**src/rtl/fp_mult_arbiter_if.sv**
```systemverilog
// fp_mult_arbiter_if: requester request/response channels plus the core's AXI-stream channels
interface fp_mult_arbiter_if #(
    parameter int NUM_REQ = 4,
    parameter int DATA_W  = 32
);
    logic [NUM_REQ-1:0]        req_valid, req_ready, rsp_valid, rsp_ready;
    logic [NUM_REQ*DATA_W-1:0] req_a, req_b;
    logic [DATA_W-1:0]         rsp_data;
    logic                      m_axis_a_tvalid, m_axis_a_tready;
    logic [DATA_W-1:0]         m_axis_a_tdata;
    logic                      m_axis_b_tvalid, m_axis_b_tready;
    logic [DATA_W-1:0]         m_axis_b_tdata;
    logic                      s_axis_result_tvalid, s_axis_result_tready;
    logic [DATA_W-1:0]         s_axis_result_tdata;
    modport slave (
        input  req_valid, req_a, req_b, rsp_ready,
        input  m_axis_a_tready, m_axis_b_tready, s_axis_result_tvalid, s_axis_result_tdata,
        output req_ready, rsp_valid, rsp_data,
        output m_axis_a_tvalid, m_axis_a_tdata, m_axis_b_tvalid, m_axis_b_tdata, s_axis_result_tready
    );
    modport master (
        output req_valid, req_a, req_b, rsp_ready,
        output m_axis_a_tready, m_axis_b_tready, s_axis_result_tvalid, s_axis_result_tdata,
        input  req_ready, rsp_valid, rsp_data,
        input  m_axis_a_tvalid, m_axis_a_tdata, m_axis_b_tvalid, m_axis_b_tdata, s_axis_result_tready
    );
endinterface

```
**src/rtl/fp_mult_arbiter.sv**
```systemverilog
// fp_mult_arbiter: round-robin sharing of one fp multiplier core among NUM_REQ requesters,
// with an in-order tag FIFO steering each result back to the requester that issued it
module fp_mult_arbiter #(
    parameter int NUM_REQ = 4,
    parameter int DATA_W  = 32,
    parameter int MAX_OUT = 8
) (
    input  logic                     i_clk,
    input  logic                     i_rst,
    fp_mult_arbiter_if.slave         bus,
    output logic [$clog2(MAX_OUT):0] o_outstanding,
    output logic                     o_err
);
    localparam int IW = $clog2(NUM_REQ);
    localparam int PW = $clog2(MAX_OUT);
    localparam logic [0:0] IDLE = 1'b0, ISSUE = 1'b1;

    logic [0:0]    state;
    logic [IW-1:0] grant, last, pick, idx, head;
    logic          found, a_done, b_done, a_fin, b_fin, issue_done, full, empty, pop;
    logic [IW-1:0] tags [MAX_OUT];
    logic [PW-1:0] wr_ptr, rd_ptr;

    // first valid requester after the last grant, wrapping
    always_comb begin
        pick = last;
        idx = '0;
        found = 1'b0;
        for (int k = 1; k <= NUM_REQ; k++) begin
            idx = IW'((int'(last) + k) % NUM_REQ);
            if (!found && bus.req_valid[idx]) begin
                found = 1'b1;
                pick = idx;
            end
        end
    end

    // a handshake in the current cycle already counts toward completion
    assign a_fin      = a_done | (bus.m_axis_a_tvalid & bus.m_axis_a_tready);
    assign b_fin      = b_done | (bus.m_axis_b_tvalid & bus.m_axis_b_tready);
    assign issue_done = (state == ISSUE) & a_fin & b_fin;
    assign empty      = o_outstanding == '0;
    assign full       = o_outstanding == (PW+1)'(MAX_OUT);
    assign head       = tags[rd_ptr];
    assign pop        = bus.s_axis_result_tvalid & bus.s_axis_result_tready & ~empty;
    assign bus.rsp_data = bus.s_axis_result_tdata;

    // with no tag outstanding a result is stray: drain it and route it nowhere
    always_comb begin
        bus.req_ready = issue_done ? NUM_REQ'(1) << grant : '0;
        bus.rsp_valid = (bus.s_axis_result_tvalid && !empty) ? NUM_REQ'(1) << head : '0;
        bus.s_axis_result_tready = empty ? 1'b1 : bus.rsp_ready[head];
    end

    always_ff @(posedge i_clk or posedge i_rst) begin
        if (i_rst) begin
            state <= IDLE;
            grant <= '0;
            last <= IW'(NUM_REQ - 1);
            a_done <= 1'b0;
            b_done <= 1'b0;
            bus.m_axis_a_tvalid <= 1'b0;
            bus.m_axis_b_tvalid <= 1'b0;
            bus.m_axis_a_tdata <= '0;
            bus.m_axis_b_tdata <= '0;
            wr_ptr <= '0;
            rd_ptr <= '0;
            o_outstanding <= '0;
            o_err <= 1'b0;
        end else begin
            if (state == IDLE) begin
                if (found && !full) begin
                    grant <= pick;
                    bus.m_axis_a_tdata <= bus.req_a[pick*DATA_W +: DATA_W];
                    bus.m_axis_b_tdata <= bus.req_b[pick*DATA_W +: DATA_W];
                    bus.m_axis_a_tvalid <= 1'b1;
                    bus.m_axis_b_tvalid <= 1'b1;
                    a_done <= 1'b0;
                    b_done <= 1'b0;
                    state <= ISSUE;
                end
            end else begin
                if (bus.m_axis_a_tvalid && bus.m_axis_a_tready) begin
                    bus.m_axis_a_tvalid <= 1'b0;
                    a_done <= 1'b1;
                end
                if (bus.m_axis_b_tvalid && bus.m_axis_b_tready) begin
                    bus.m_axis_b_tvalid <= 1'b0;
                    b_done <= 1'b1;
                end
                if (issue_done) begin
                    last <= grant;
                    state <= IDLE;
                end
            end
            if (issue_done)
                wr_ptr <= wr_ptr + 1'b1;
            if (pop)
                rd_ptr <= rd_ptr + 1'b1;
            if (issue_done != pop)
                o_outstanding <= issue_done ? o_outstanding + 1'b1 : o_outstanding - 1'b1;
            if (bus.s_axis_result_tvalid && empty)
                o_err <= 1'b1;
        end
    end

    always_ff @(posedge i_clk)
        if (issue_done)
            tags[wr_ptr] <= grant;
endmodule

```
**src/flat_wrapper.sv**
```systemverilog
// flat-port wrapper written by rule: the top's interface ports become plain ports
module fp_mult_arbiter_flat 
#(
    parameter int NUM_REQ = 4,
    parameter int DATA_W  = 32,
    parameter int MAX_OUT = 8
)
  (i_clk, i_rst, o_outstanding, o_err, bus_req_valid, bus_req_a, bus_req_b, bus_rsp_ready, bus_m_axis_a_tready, bus_m_axis_b_tready, bus_s_axis_result_tvalid, bus_s_axis_result_tdata, bus_req_ready, bus_rsp_valid, bus_rsp_data, bus_m_axis_a_tvalid, bus_m_axis_a_tdata, bus_m_axis_b_tvalid, bus_m_axis_b_tdata, bus_s_axis_result_tready);
  fp_mult_arbiter_if #(.NUM_REQ(NUM_REQ), .DATA_W(DATA_W)) bus_i ();
  input  logic i_clk;
  input  logic i_rst;
  output logic [$clog2(MAX_OUT):0] o_outstanding;
  output logic o_err;
  input wire logic [$bits(bus_i.req_valid)-1:0] bus_req_valid;
  input wire logic [$bits(bus_i.req_a)-1:0] bus_req_a;
  input wire logic [$bits(bus_i.req_b)-1:0] bus_req_b;
  input wire logic [$bits(bus_i.rsp_ready)-1:0] bus_rsp_ready;
  input wire logic [$bits(bus_i.m_axis_a_tready)-1:0] bus_m_axis_a_tready;
  input wire logic [$bits(bus_i.m_axis_b_tready)-1:0] bus_m_axis_b_tready;
  input wire logic [$bits(bus_i.s_axis_result_tvalid)-1:0] bus_s_axis_result_tvalid;
  input wire logic [$bits(bus_i.s_axis_result_tdata)-1:0] bus_s_axis_result_tdata;
  output wire logic [$bits(bus_i.req_ready)-1:0] bus_req_ready;
  output wire logic [$bits(bus_i.rsp_valid)-1:0] bus_rsp_valid;
  output wire logic [$bits(bus_i.rsp_data)-1:0] bus_rsp_data;
  output wire logic [$bits(bus_i.m_axis_a_tvalid)-1:0] bus_m_axis_a_tvalid;
  output wire logic [$bits(bus_i.m_axis_a_tdata)-1:0] bus_m_axis_a_tdata;
  output wire logic [$bits(bus_i.m_axis_b_tvalid)-1:0] bus_m_axis_b_tvalid;
  output wire logic [$bits(bus_i.m_axis_b_tdata)-1:0] bus_m_axis_b_tdata;
  output wire logic [$bits(bus_i.s_axis_result_tready)-1:0] bus_s_axis_result_tready;
  assign bus_i.req_valid = bus_req_valid;
  assign bus_i.req_a = bus_req_a;
  assign bus_i.req_b = bus_req_b;
  assign bus_i.rsp_ready = bus_rsp_ready;
  assign bus_i.m_axis_a_tready = bus_m_axis_a_tready;
  assign bus_i.m_axis_b_tready = bus_m_axis_b_tready;
  assign bus_i.s_axis_result_tvalid = bus_s_axis_result_tvalid;
  assign bus_i.s_axis_result_tdata = bus_s_axis_result_tdata;
  assign bus_req_ready = bus_i.req_ready;
  assign bus_rsp_valid = bus_i.rsp_valid;
  assign bus_rsp_data = bus_i.rsp_data;
  assign bus_m_axis_a_tvalid = bus_i.m_axis_a_tvalid;
  assign bus_m_axis_a_tdata = bus_i.m_axis_a_tdata;
  assign bus_m_axis_b_tvalid = bus_i.m_axis_b_tvalid;
  assign bus_m_axis_b_tdata = bus_i.m_axis_b_tdata;
  assign bus_s_axis_result_tready = bus_i.s_axis_result_tready;
  fp_mult_arbiter #(.NUM_REQ(NUM_REQ), .DATA_W(DATA_W), .MAX_OUT(MAX_OUT)) u_core (.i_clk(i_clk), .i_rst(i_rst), .bus(bus_i), .o_outstanding(o_outstanding), .o_err(o_err));
endmodule
```
**config.mk**
```make
export PLATFORM = ihp-sg13g2
export DESIGN_NAME = fp_mult_arbiter_flat
export DESIGN_NICKNAME = d
export VERILOG_FILES = /design/src/rtl/fp_mult_arbiter_if.sv /design/src/rtl/fp_mult_arbiter.sv /design/src/flat_wrapper.sv
export SDC_FILE = /design/constraint.sdc
export NUM_CORES = 1
export LEC_CHECK = 0
export BUFFER_PORTS_ARGS = -buffer_cell sg13g2_buf_4
export CAP_MARGIN = 25
export CORE_MARGIN = 20
export CORE_UTILIZATION = 50
export CTS_BUF_LIST = sg13g2_buf_4 sg13g2_buf_8
export DETAILED_ROUTE_END_ITERATION = 6
export GPL_TIMING_DRIVEN = 0
export PLACE_DENSITY = 0.89
export SLEW_MARGIN = 20
export SYNTH_ARGS = -nofsm -noshare
export SYNTH_HDL_FRONTEND = slang
export SYNTH_SLANG_ARGS = --single-unit
```
**constraint.sdc**
```tcl
create_clock -name i_clk -period 2.8 [get_ports i_clk]
set_clock_uncertainty 0.1 [all_clocks]
set_input_delay 0.14 -clock i_clk [delete_from_list [all_inputs] [get_ports i_clk]]
set_output_delay 0.14 -clock i_clk [all_outputs]
set_load 0.02 [all_outputs]
```
Word level (Yosys, flattened, before mapping)
Memories as Yosys holds them, arrays and structs flattened.
Cells that the tools add are included.

word-level totals
  register bits = 84
  memory bits (writable) = 16
  input port bits = 301
  output and inout port bits = 112
  logic and storage cells = 101
  memories = 1

memories
  name         words  width  read ports  clocked after memory_dff  wr ports  line                   text
  u_core.tags  8      2      1           0                         1         fp_mult_arbiter.sv:21  logic [IW-1:0] tags [MAX_OUT];

cells by class
  $add $sub $neg = 8
  magnitude comparators = 5
  equal/unequal tests = 4
  shift operators = 4
  mux-type cells = 37
  bitwise operators = 10
  reduce and logical (&&, ||, !) cells = 19

operators with widths
  cell                                                         count
  variable part select 128 x 8 -> 32 bit                       2
  two-way mux 1 bit                                            25
  less-than comparator 2 x 3 -> 1 bit (second input constant)  5
  two-way mux 4 bit                                            3
  binary-select mux 1 bit (select 2 bit)                       5
  logical AND 1 bit                                            8
  two-way mux 2 bit                                            4
  AND reduction 2 bit                                          4
  << shifter 1 x 2 -> 4 bit (first input constant)             2
  adder 3 x 1 -> 3 bit (second input constant)                 2
  AND 1 bit                                                    6
  zero test 1 bit                                              5
  adder 2 x 1 -> 2 bit (second input constant)                 2
  adder 2 bit (second input constant)                          2
  adder 4 x 1 -> 4 bit (second input constant)                 1
  equality test 4 bit (second input constant)                  1
  zero test 4 bit                                              1
  inequality test 2 bit (second input constant)                2
  subtractor 4 x 1 -> 4 bit (second input constant)            1
  NOT 1 bit                                                    2
  OR 1 bit                                                     2
  nonzero test 2 bit                                           1
  inequality test 1 bit                                        1

Logic depth before layout (Yosys ltp)
Gate-level depths: netlist of the first run.

  word-level depth = 16
  gate-level depth with buffers = 9
  mapped depth without buffers = 5

Worst setup path before layout of the first run
OpenSTA, ideal clock, no wires.

  path type = register to register
  from = reg u_core.rd_ptr[0]
  to = reg u_core.rd_ptr[2]
  library setup time = 0.124 ns
  arrival = 1.218 ns
  required time = 2.576 ns
  path slack = 1.358 ns
  stages on the path, launching flop included = 8
  period minus slack after synthesis = 1.442 ns
  cell sequence = dfrbpq_1 buf_16 mux4_1 mux2_1 buf_8 mux4_1 nand4_1 xnor2_1

on the way
  word-level cells in the longest chain between the ends = 6
  elaborated cells on any way between the ends = 7
  those cells by class = add/sub: 1; mux: 3; bitwise: 2; memory: 1

ends and longest elaborated chain
  what                                     line                   text
  start, declared                          fp_mult_arbiter.sv:22  logic [PW-1:0] wr_ptr, rd_ptr;
  start signal, assigned                   fp_mult_arbiter.sv:99  rd_ptr <= rd_ptr + 1'b1;
  memory (8 x 2 bit)                       n/a
  binary-select mux 1 bit (select 2 bit)   fp_mult_arbiter.sv:52  bus.s_axis_result_tready = empty ? 1'b1 : bus.rsp_ready[head];
  two-way mux 1 bit (implied by the code)  fp_mult_arbiter.sv:52
  two-way mux 1 bit                        fp_mult_arbiter.sv:52
  AND 1 bit (2 in series)                  fp_mult_arbiter.sv:45  assign pop = bus.s_axis_result_tvalid & bus.s_axis_result_tready & ~empty;

Several ways; a longest one is shown, not always the timed one. The select of a mux whose other input is x is not followed.
A chain may end at the register's enable or synchronous reset.

Worst setup path in the final report of the first run
  from = reg u_core.last[0]
  to = reg u_core.bus.m_axis_a_tdata[19] (netlist name)

on the way
  word-level cells in the longest chain between the ends = 15
  elaborated cells on any way between the ends = 29
  those cells by class = add/sub: 4; shift: 1; mux: 16; reduce/logical: 8

ends and longest elaborated chain
  what                                                           line                   text
  start, declared                                                fp_mult_arbiter.sv:19  logic [IW-1:0] grant, last, pick, idx, head;
  start signal, assigned                                         fp_mult_arbiter.sv:59  last <= IW'(NUM_REQ - 1);
  start signal, assigned                                         fp_mult_arbiter.sv:92  last <= grant;
  branches (longest 15 deep; another with adder 2 x 1 -> 2 bit)  n/a

Parallel ways; which one is timed is not known. The select of a mux whose other input is x is not followed.

==> metrics.csv, run 1 <==
stage,metric,value,unit
detailed_routing,drc,0,
worst_setup_path,critPathRequiredTime,2810,ps
final_layout,utilization,0.8208,
worst_hold_path,min-delay-start,bus_req_a[55],
detailed_routing,vias,5496,
final_layout,layout-drive-gt1-share,0.4619,
clock_network,cts_hold_buf,3,
worst_hold_path,min_path_type,in2reg,
sta,fin_crit_sh,0.8001,
clock_network,cts.sinks,100,
floorplan,die_w,187.8,µm
synthesis,syn_area,10920,µm²
detailed_routing,wl_metal2,19.16,mm
power,p_per_area,481.9,nW/µm²
grt,globalRouteOverflowTotal,0,
clock_network,cts.root.buffer_cell,buf_8,
synthesis,yosysSeqAreaShare,0.4486,
synthesis,synthTopCellsByArea,"dfrbpq_1, mux4_1, mux2_1, buf_1, buf_2",
clock_network,insertion_delay,230,ps
floorplan,taps,0,
sta,final_hold_viol_count,0,
synthesis,yosysMostFrequentCell,dfrbpq_1,
worst_setup_path,path_cells,"a221oi_1, o21ai_1, buf_1, buf_4, buf_1, buf_4, buf_1, mux4_1, mux2_1",
sta,worstMarginPinSlew,396.2,ps
placement,dp_hpwl,32.57,mm
detailed_routing,dr.pass1.iters,5,
final_layout,final_cell_area,17370,µm²
synthesis,avgSynthCellArea,24.38,µm²
power,ir_drop,4.659,mV
synthesis,yosysTopAreaCellShare,0.4486,
sta,setup_viol,0,
clock_network,cts_resized,0,
grt,antenna_found_initial,0,
worst_setup_path,critPathLaunchType,flip-flop,
floorplan,std_cell_rows,38,
clock_network,cts_tree,done,
detailed_routing,drt_first_iter_violations,292,
worst_setup_path,startpoint,u_core.last[0],
synthesis,ys.flop_type,dfrbpq_1,
floorplan,core_area,21170,µm²
detailed_routing,viasPerCell,5.987,
sta,timing.hold.ws,163.7,ps
floorplan,die_h,187.8,µm
final_layout,area_growth,59.08,%
detailed_routing,wl_per_cell,40.05,µm
detailed_routing,wirelength,36.77,mm
grt,grt_pass1_vias,6070,
floorplan,dieArea,35270,µm²
worst_setup_path,end_kind,flip-flop,
detailed_routing,highest_layer,Metal5,
sta,max_freq,446.3,MHz
worst_setup_path,slowest_delay,340,ps
worst_setup_path,crit_fanout,8,
placement,dp_slack,582.0,ps
synthesis,yosysWarnings,1,
worst_setup_path,timing.rr.start,u_core.last[0],
synthesis,synth_seq_cells,100,
clock_network,cts_max_level,4,
power,power_leakage,433.0,nW
placement,gp_congestion,0.7010,
detailed_routing,drtAntennaViolNets,0,
run_status,status,finished with violations,
worst_setup_path,crit_path_top_delay_cell,mux4_1,
final_layout,final_nets,1209,
synthesis,synthTopCellsByCount,"dfrbpq_1, mux2_1, mux4_1",
run_status,violations,max-fanout violations,
grt,grt_max_degree,17,
clock_network,cts_made_buffers,17,
synthesis,synth_top_area_cell,dfrbpq_1,
sta,fin_crit,2240,ps
clock_network,postCtsSetupRepairBufs,0,
clock_network,clkTransAtPathRegs,30,ps
grt,grt_pass1_wl,52.44,mm
floorplan,start_util,0.5159,
sta,max_slew_margin,0.8420,
run,maxCapViolations,0,
grt,track_usage,0.1380,
floorplan,io_pins,413,
sta,setup_ws,559.6,ps
placement,port_buffers,380,
worst_setup_path,arrival,2250,ps
synthesis,synth_cell_types,32,
sta,tns,0,ps
worst_setup_path,crit_type,reg2reg,
placement,placed_area,16860,µm²
detailed_routing,dr_wl_metal3,16.68,mm
sta,drv_fanout,1,
sta,rsz0062_at_grt,false,
detailed_routing,wl_metal4,909,µm
synthesis,netlist_instances,448,
clock_network,clockBufferDepth,2,
sta,report.final.slew_viol_count,0,
worst_setup_path,cpMostUsedCell,buf_1,
final_layout,diodes,0,
## logic make-up after synthesis
| kind of cell | share of synthesized area |
|---|---|
| xor gates and xnor gates | 0.01063 |
| buffers and inverters | 0.06995 |
| DFF | 0.4486 |
| AOI/OAI and AO/OA | 0.02591 |
| other | 0.0006646 |
| and+or+nand+nor | 0.05732 |
| muxes | 0.3869 |
## power breakdown
group | total (W) | switching [W] | internal, W
combinational | 0.00433 | 0.00179 | 0.00254
clock | 0.000816 | 0.000360 | 0.000456
sequential | 0.00322 | 0.000291 | 0.00293
## registers in the layout, summed over array words and instances, names as in the netlist
name                        flops
u_core.bus.m_axis_a_tvalid      1
u_core.wr_ptr                   3
u_core.b_done                   1
u_core.rd_ptr                   3
u_core.tags                    16
u_core.bus.m_axis_b_tvalid      1
u_core.o_outstanding            4
u_core.grant                    2
u_core.last                     2
u_core.o_err                    1
u_core.bus.m_axis_a_tdata      32
u_core.a_done                   1
u_core.bus.m_axis_b_tdata      32
u_core.state                    1
## worst max-delay path: cells and delay by family (launching register included)
| family | cells | cell delay, ps |
|---|---|---|
| AO/OA/AOI/OAI | 2 | 230 |
| buffers and inverters | 5 | 1080 |
| flip-flops | 1 | 240 |
| multiplexers | 2 | 480 |
## path summary, 6_finish.rpt
path,end,slack (ps),cells after the start
max,u_core.bus.m_axis_a_tdata[19],560,9
min,u_core.bus.m_axis_a_tdata[23],160,3
max reg2reg,u_core.bus.m_axis_a_tdata[19],560,9
min reg2reg,u_core.o_err,190,1
max in group asynchronous,u_core.bus.m_axis_a_tdata[11],1790,5
min in group asynchronous,u_core.bus.m_axis_a_tdata[21],220,3
## routing by layer
| metal | vias up | track usage |
|---|---|---|
| Metal1 | 2733 | - |
| Metal2 | 2607 | 0.3442 |
| Metal3 | 154 | 0.2215 |
| Metal4 | 2 | 0 |
| Metal5 | - | 0 |
## stage by stage
stage               std cells  total power [W]
finish                    918         0.008372
global route              918         0.008706
CTS                       918         0.008386
detailed placement        886         0.007561
global placement          843         0.007330
floorplan                 463         0.005930
## cell usage in the layout, fill, tap and decap left out
cell             n
a21o_1           1
dfrbpq_1       100
nor3_2           1
buf_16           1
buf_2           14
xnor2_1          8
tiehi           16
a22oi_1          1
inv_1           28
nand2_1         12
nor4_1           3
mux4_1          69
nand3_1          7
buf_1           90
nor4_2           1
nand3b_1         1
a21oi_1          8
or2_1            2
and3_1           1
nor3_1           9
and4_1           4
nand2b_1         3
and2_1           3
mux2_1          88
nor2b_1          2
buf_8           19
or3_1            2
a221oi_1         6
o21ai_1         11
nand4_1          2
dlygate4sd3_1    3
buf_4          388
nor2_1          14
## final cells by class
cell class,instances,area [µm²]
timing repair buffer,426,5877
multi-input combinational,259,5251
sequential,100,4899
fill,708,3794
buffer,72,676.8
clock buffer,17,401.0
tie,16,116.1
inverter,16,87.09
clock inverter,12,65.32
Power figures use the tool's default switching activity.
==> run 2: changes to the inputs <==
- CORE_UTILIZATION: 50 -> 42
- PLACE_DENSITY: 0.89 -> 0.8
- clock period: 2.8 -> 1.95 ns (I/O delays scaled with it)
==> run 2 against run 1 <==
  * The run still ends with max-fanout violations unresolved
  * Non-clock buffer count rose by 2
  * Final area rose by 0.41%
  * Count of clock-buffer cells in the layout did not move
  * Setup slack got worse by 470 ps
  * Largest power group unchanged
  * Cell count rose by 0.22%
  * Register-to-register slack got worse by 470 ps
  * Fmax rose by 21%
  * Critical path depth rose by 1
  * Via count fell by 3.0%
  * Critical path type unchanged
  * Flip-flop and latch count did not move
  * Die area rose by 15%
  * Power rose by 44%
==> metrics.csv, run 2 (synthesis results as in run 1) <==
stage,metric,value,unit,change
grt,track_usage,0.1180,,-0.01997
run_status,status,finished with violations,,
clock_network,clkTransAtPathRegs,30,ps,about the same
sta,max_freq,538.5,MHz,+21%
worst_setup_path,critPathLaunchType,flip-flop,,
final_layout,area_growth,59.73,%,
run_status,violations,max-fanout violations,,
detailed_routing,dr.pass1.iters,4,,-1
final_layout,layout-drive-gt1-share,0.4783,,+0.01639
grt,antenna_found_initial,0,,unchanged
grt,grt_pass1_wl,51.15,mm,-2.5%
placement,placed_area,16860,µm²,unchanged
power,ir_drop,9.113,mV,+96%
sta,setup_ws,92.85,ps,-466.7 ps
worst_setup_path,crit_type,reg2reg,,
clock_network,clockBufferDepth,2,,unchanged
placement,gp_congestion,0.6844,,-2.4%
floorplan,die_h,201.3,µm,+7.2%
grt,grt_max_degree,17,,unchanged
grt,globalRouteOverflowTotal,0,,unchanged
grt,grt_pass1_vias,6147,,+1.3%
clock_network,cts.root.buffer_cell,buf_8,,
floorplan,io_pins,413,,unchanged
placement,dp_hpwl,32.40,mm,-0.51%
final_layout,utilization,0.7000,,-0.1208
final_layout,top_regs,"u_core.bus.m_axis_a_tdata: 32 flops, u_core.bus.m_axis_b_tdata: 32 flops, u_core.tags: 16 flops",,
sta,timing.hold.ws,125.2,ps,-38.48 ps
sta,setup_viol,0,,unchanged
run,maxCapViolations,0,,unchanged
detailed_routing,wl_metal4,614,µm,-32%
clock_network,cts_tree,done,,
final_layout,mostFrequentLayoutCell,buf_4,,
final_layout,fillers,1053,,+49%
detailed_routing,vias,5331,,-3.0%
placement,dp_slack,-358.4,ps,-940.4 ps
placement,port_buffers,380,,unchanged
worst_hold_path,min_path_type,in2reg,,
sta,fin_crit,1857,ps,-383.3 ps
floorplan,std_cell_rows,41,,+7.9%
placement,dp.cells,886,,unchanged
final_layout,layout_common_cells,"buf_4, dfrbpq_1, mux2_1",,
clock_network,cts_made_buffers,17,,unchanged
sta,final_hold_viol_count,0,,unchanged
final_layout,diodes,0,,unchanged
worst_setup_path,end_kind,flip-flop,,
sta,max_slew_margin,0.8487,,+0.006694
detailed_routing,wirelength,36.51,mm,-0.71%
power,power_leakage,653.3,nW,+51%
worst_setup_path,critPathRequiredTime,1940,ps,-870 ps
detailed_routing,highest_layer,Metal4,,
final_layout,final_nets,1211,,+0.17%
sta,fin_crit_sh,0.9524,,+0.1522
floorplan,die_w,201.3,µm,+7.2%
floorplan,start_util,0.4382,,-0.07772
clock_network,insertion_delay,230,ps,about the same
sta,drv_fanout,1,,unchanged
detailed_routing,drtAntennaViolNets,0,,unchanged
worst_setup_path,crit_fanout,8,,unchanged
detailed_routing,wl_metal2,19.27,mm,+0.60%
final_layout,layout.cells.non_filler,920,,+0.22%
sta,worstMarginPinSlew,379.4,ps,-16.78 ps
detailed_routing,wl_per_cell,39.68,µm,-0.93%
detailed_routing,viasPerCell,5.795,,-3.2%
clock_network,cts.sinks,100,,unchanged
final_layout,final_cell_area,17440,µm²,+0.41%
worst_setup_path,arrival,1840,ps,-410 ps
detailed_routing,drt_first_iter_violations,187,,-36%
sta,report.final.slew_viol_count,0,,unchanged
detailed_routing,drc,0,,unchanged
floorplan,core_area,24920,µm²,+18%
floorplan,taps,0,,unchanged
detailed_routing,dr_wl_metal3,16.62,mm,-0.37%
clock_network,cts_max_level,4,,unchanged
floorplan,dieArea,40500,µm²,+15%
power,p_per_area,689.1,nW/µm²,+43%
-- run 2: changes by cell type in the layout (fill, tap and decap cells not counted), sizes merged --
cell	delta
buf	+2
-- run 2: layout make-up --
cell class | instances | area (µm²) | area share
inverter | 16 | 87.09 | 0.004993
buffer | 72 | 676.8 | 0.03880
clock inverter | 12 | 65.32 | 0.003745
tie | 16 | 116.1 | 0.006657
sequential | 100 | 4899 | 0.2808
multi-input combinational | 259 | 5258 | 0.3014
timing repair buffer | 428 | 5940 | 0.3405
clock buffer | 17 | 401.0 | 0.02299
-- run 2: power breakdown --
group          internal [W]  switching, W
clock              0.000654      0.000506
combinational       0.00368       0.00257
sequential          0.00421      0.000401
-- run 2: final timing paths --
| check | from | depth (start not counted) | endpoint | slack [ps] |
|---|---|---|---|---|
| max in group asynchronous | i_rst | 5 | u_core.o_outstanding[3] | 1030 |
| min reg2reg | u_core.o_err | 1 | u_core.o_err | 180 |
| max reg2reg | u_core.rd_ptr[0] | 10 | u_core.o_outstanding[2] | 90 |
| max | u_core.rd_ptr[0] | 10 | u_core.o_outstanding[2] | 90 |
| min in group asynchronous | i_rst | 4 | u_core.bus.m_axis_b_tdata[3] | 360 |
| min | bus_req_b[52] | 3 | u_core.bus.m_axis_b_tdata[20] | 130 |
-- run 2: stage by stage --
stage	setup TNS, ps	power (W)
floorplan	0	0.008515
global placement	-41170	0.01057
detailed placement	-12350	0.01087
CTS	0	0.01207
global route	-41.13	0.01255
finish	0	0.01202
-- run 2: worst max-delay path: stages (launching register included) --
cell      delay, ps
dfrbpq_1        210
buf_16           90
buf_4           120
mux4_1          240
mux2_1          140
buf_8            90
buf_2           110
mux4_1          240
buf_1           130
nor2_1           90
a221oi_1        150
-- run 2: repair_timing --
item	CTS	global route
pin swaps	1	1
hold buffers	3	0
resized for setup	13	7
endpoints found under the hold margin	4	0
setup buffers	2	0
endpoints found under the setup margin	50	46
-- run 2: routing by layer --
metal   track usage  vias to the layer above
Metal2       0.2846                     2498
Metal1            -                     2736
Metal3       0.1956                       97
Metal5            0                        -
Metal4     0.001102                        0
==> run 3: changes to the inputs <==
- GPL_TIMING_DRIVEN: 0 -> 1
- REMOVE_ABC_BUFFERS: not set -> 1
==> run 3 against run 2 <==
  * The run still ends with max-fanout violations unresolved
  * Worst hold slack got worse by 70 ps
  * Count of clock-buffer cells in the layout unchanged
  * Non-clock buffer count decreased by 89
  * Critical endpoint is now bus_req_ready[2]
==> metrics.csv, run 3 (synthesis results as in run 1) <==
stage,metric,value,unit,change
worst_setup_path,critPathLaunchType,input pin,,
clock_network,cts_max_level,4,,unchanged
floorplan,core_area,24920,µm²,unchanged
floorplan,io_pins,413,,unchanged
worst_setup_path,crit_fanout,8,,unchanged
sta,max_slew_margin,0.8633,,+0.01460
clock_network,cts_tree,done,,
detailed_routing,wirelength,34.89,mm,-4.4%
sta,max_freq,599.2,MHz,+11%
power,power_leakage,702.0,nW,+7.4%
grt,antenna_found_initial,0,,unchanged
power,p_total,0.01167,W,-3.0%
worst_setup_path,arrival,1470,ps,-370 ps
detailed_routing,wl_per_cell,41.98,µm,+5.8%
clock_network,cts.sinks,100,,unchanged
clock_network,clkTransAtPathRegs,30,ps,about the same
placement,gp_congestion,0.7029,,+2.7%
sta,fin_crit,1669,ps,-188.3 ps
clock_network,insertion_delay,230,ps,about the same
grt,grt_max_degree,17,,unchanged
placement,dp.cells,799,,-9.8%
final_layout,area_growth,50.54,%,
final_layout,mostFrequentLayoutCell,buf_4,,
detailed_routing,viasPerCell,6.090,,+5.1%
detailed_routing,drtAntennaViolNets,0,,unchanged
grt,track_usage,0.1146,,-0.003455
clock_network,cts_resized,0,,-13
placement,dp_hpwl,30.94,mm,-4.5%
floorplan,die_h,201.3,µm,unchanged
worst_setup_path,crit_type,in2out,,
sta,drv_fanout,1,,unchanged
floorplan,dieArea,40500,µm²,unchanged
run,maxCapViolations,0,,unchanged
sta,rsz0062_at_grt,false,,
run_status,status,finished with violations,,
power,p_per_area,709.6,nW/µm²,+3.0%
sta,tns,0,ps,unchanged
grt,grt_pass1_wl,49.10,mm,-4.0%
run_status,violations,max-fanout violations,,
final_layout,layout.cells.non_filler,831,,-9.7%
worst_setup_path,end_kind,output port,,
detailed_routing,dr.pass1.iters,4,,unchanged
worst_setup_path,critPathRequiredTime,1750,ps,-190 ps
sta,report.final.slew_viol_count,0,,unchanged
detailed_routing,drc,0,,unchanged
sta,worstMarginPinSlew,342.8,ps,-36.61 ps
floorplan,taps,0,,unchanged
grt,globalRouteOverflowTotal,0,,unchanged
sta,final_hold_viol_count,0,,unchanged
final_layout,layout_common_cells,"buf_4, dfrbpq_1, mux2_1",,
placement,port_buffers,348,,-8.4%
detailed_routing,drt_first_iter_violations,228,,+22%
worst_setup_path,startpoint,bus_m_axis_b_tready,,
clock_network,postCtsSetupRepairBufs,0,,-2
sta,timing.hold.ws,55.07,ps,-70.13 ps
detailed_routing,vias,5061,,-5.1%
final_layout,layout-drive-gt1-share,0.4585,,-0.01978
floorplan,die_w,201.3,µm,unchanged
clock_network,cts.root.buffer_cell,buf_8,,
floorplan,start_util,0.4382,,unchanged
worst_setup_path,timing.rr.start,u_core.rd_ptr[0],,
sta,fin_crit_sh,0.8558,,-0.09658
worst_hold_path,min_path_type,in2async,,
sta,setup_viol,0,,unchanged
clock_network,clockBufferDepth,2,,unchanged
clock_network,cts_hold_buf,3,,unchanged
grt,grt_pass1_vias,5800,,-5.6%
final_layout,diodes,0,,unchanged
clock_network,cts_made_buffers,17,,unchanged
worst_setup_path,reg2reg_depth,5,,-5
final_layout,final_nets,1122,,-7.3%
final_layout,top_regs,"u_core.bus.m_axis_a_tdata: 32 flops, u_core.bus.m_axis_b_tdata: 32 flops, u_core.tags: 16 flops",,
power,ir_drop,6.546,mV,-28%
floorplan,std_cell_rows,41,,unchanged
==> run 3: worst paths after layout <==
path                                      endpoint  slack [ps]
max                               bus_req_ready[2]         280
min                               u_core.wr_ptr[1]          60
max reg2reg                u_core.o_outstanding[1]         330
min reg2reg                           u_core.o_err         190
max in group asynchronous  u_core.o_outstanding[2]        1160
min in group i_clk                bus_rsp_data[18]         100
==> run 3: report_power, final <==
| part | total [W] | internal (W) | switching [W] |
|---|---|---|---|
| Clock | 0.00116 | 0.000654 | 0.000501 |
| Combinational | 0.00581 | 0.00345 | 0.00236 |
| Sequential | 0.00470 | 0.00421 | 0.000486 |
| Total | 0.0117 | 0.00831 | 0.00335 |
==> run 3: worst max-delay path, stage by stage <==
cell	delay, ps
dlygate4sd3_1	360
buf_4	90
a21oi_1	110
nor3_2	240
buf_1	240
nand2_1	130
nor2_1	90
buf_4	120
==> run 3: layout make-up <==
cell class | instances | area [µm²]
timing repair buffer | 411 | 5621
tie | 16 | 116.1
multi-input combinational | 259 | 5251
clock buffer | 17 | 401.0
clock inverter | 12 | 65.32
inverter | 16 | 87.09
sequential | 100 | 4899
fill | 1093 | 8481
==> run 3: stage by stage <==
| step | cell area (µm²) | worst slack (ps) | utilization |
|---|---|---|---|
| 6_report | 16440 | 281.2 | 0.6597 |
| 5_1_grt | 16440 | 160.1 | 0.6597 |
| 4_1_cts | 16440 | 263.5 | 0.6597 |
| 3_5_place_dp | 15930 | 315.1 | 0.6390 |
| 3_3_place_gp | 15930 | 343.2 | 0.6390 |
| 2_1_floorplan | 10350 | -4012 | - |
==> run 3: metal layers <==
layer   vias to the layer above  wire length [µm]  GRT usage
Metal4                        4               740   0.002866
Metal5                        -               158   0.001929
Metal1                     2564                 -          -
Metal3                      103             17030     0.1993
Metal2                     2390             16960     0.2600
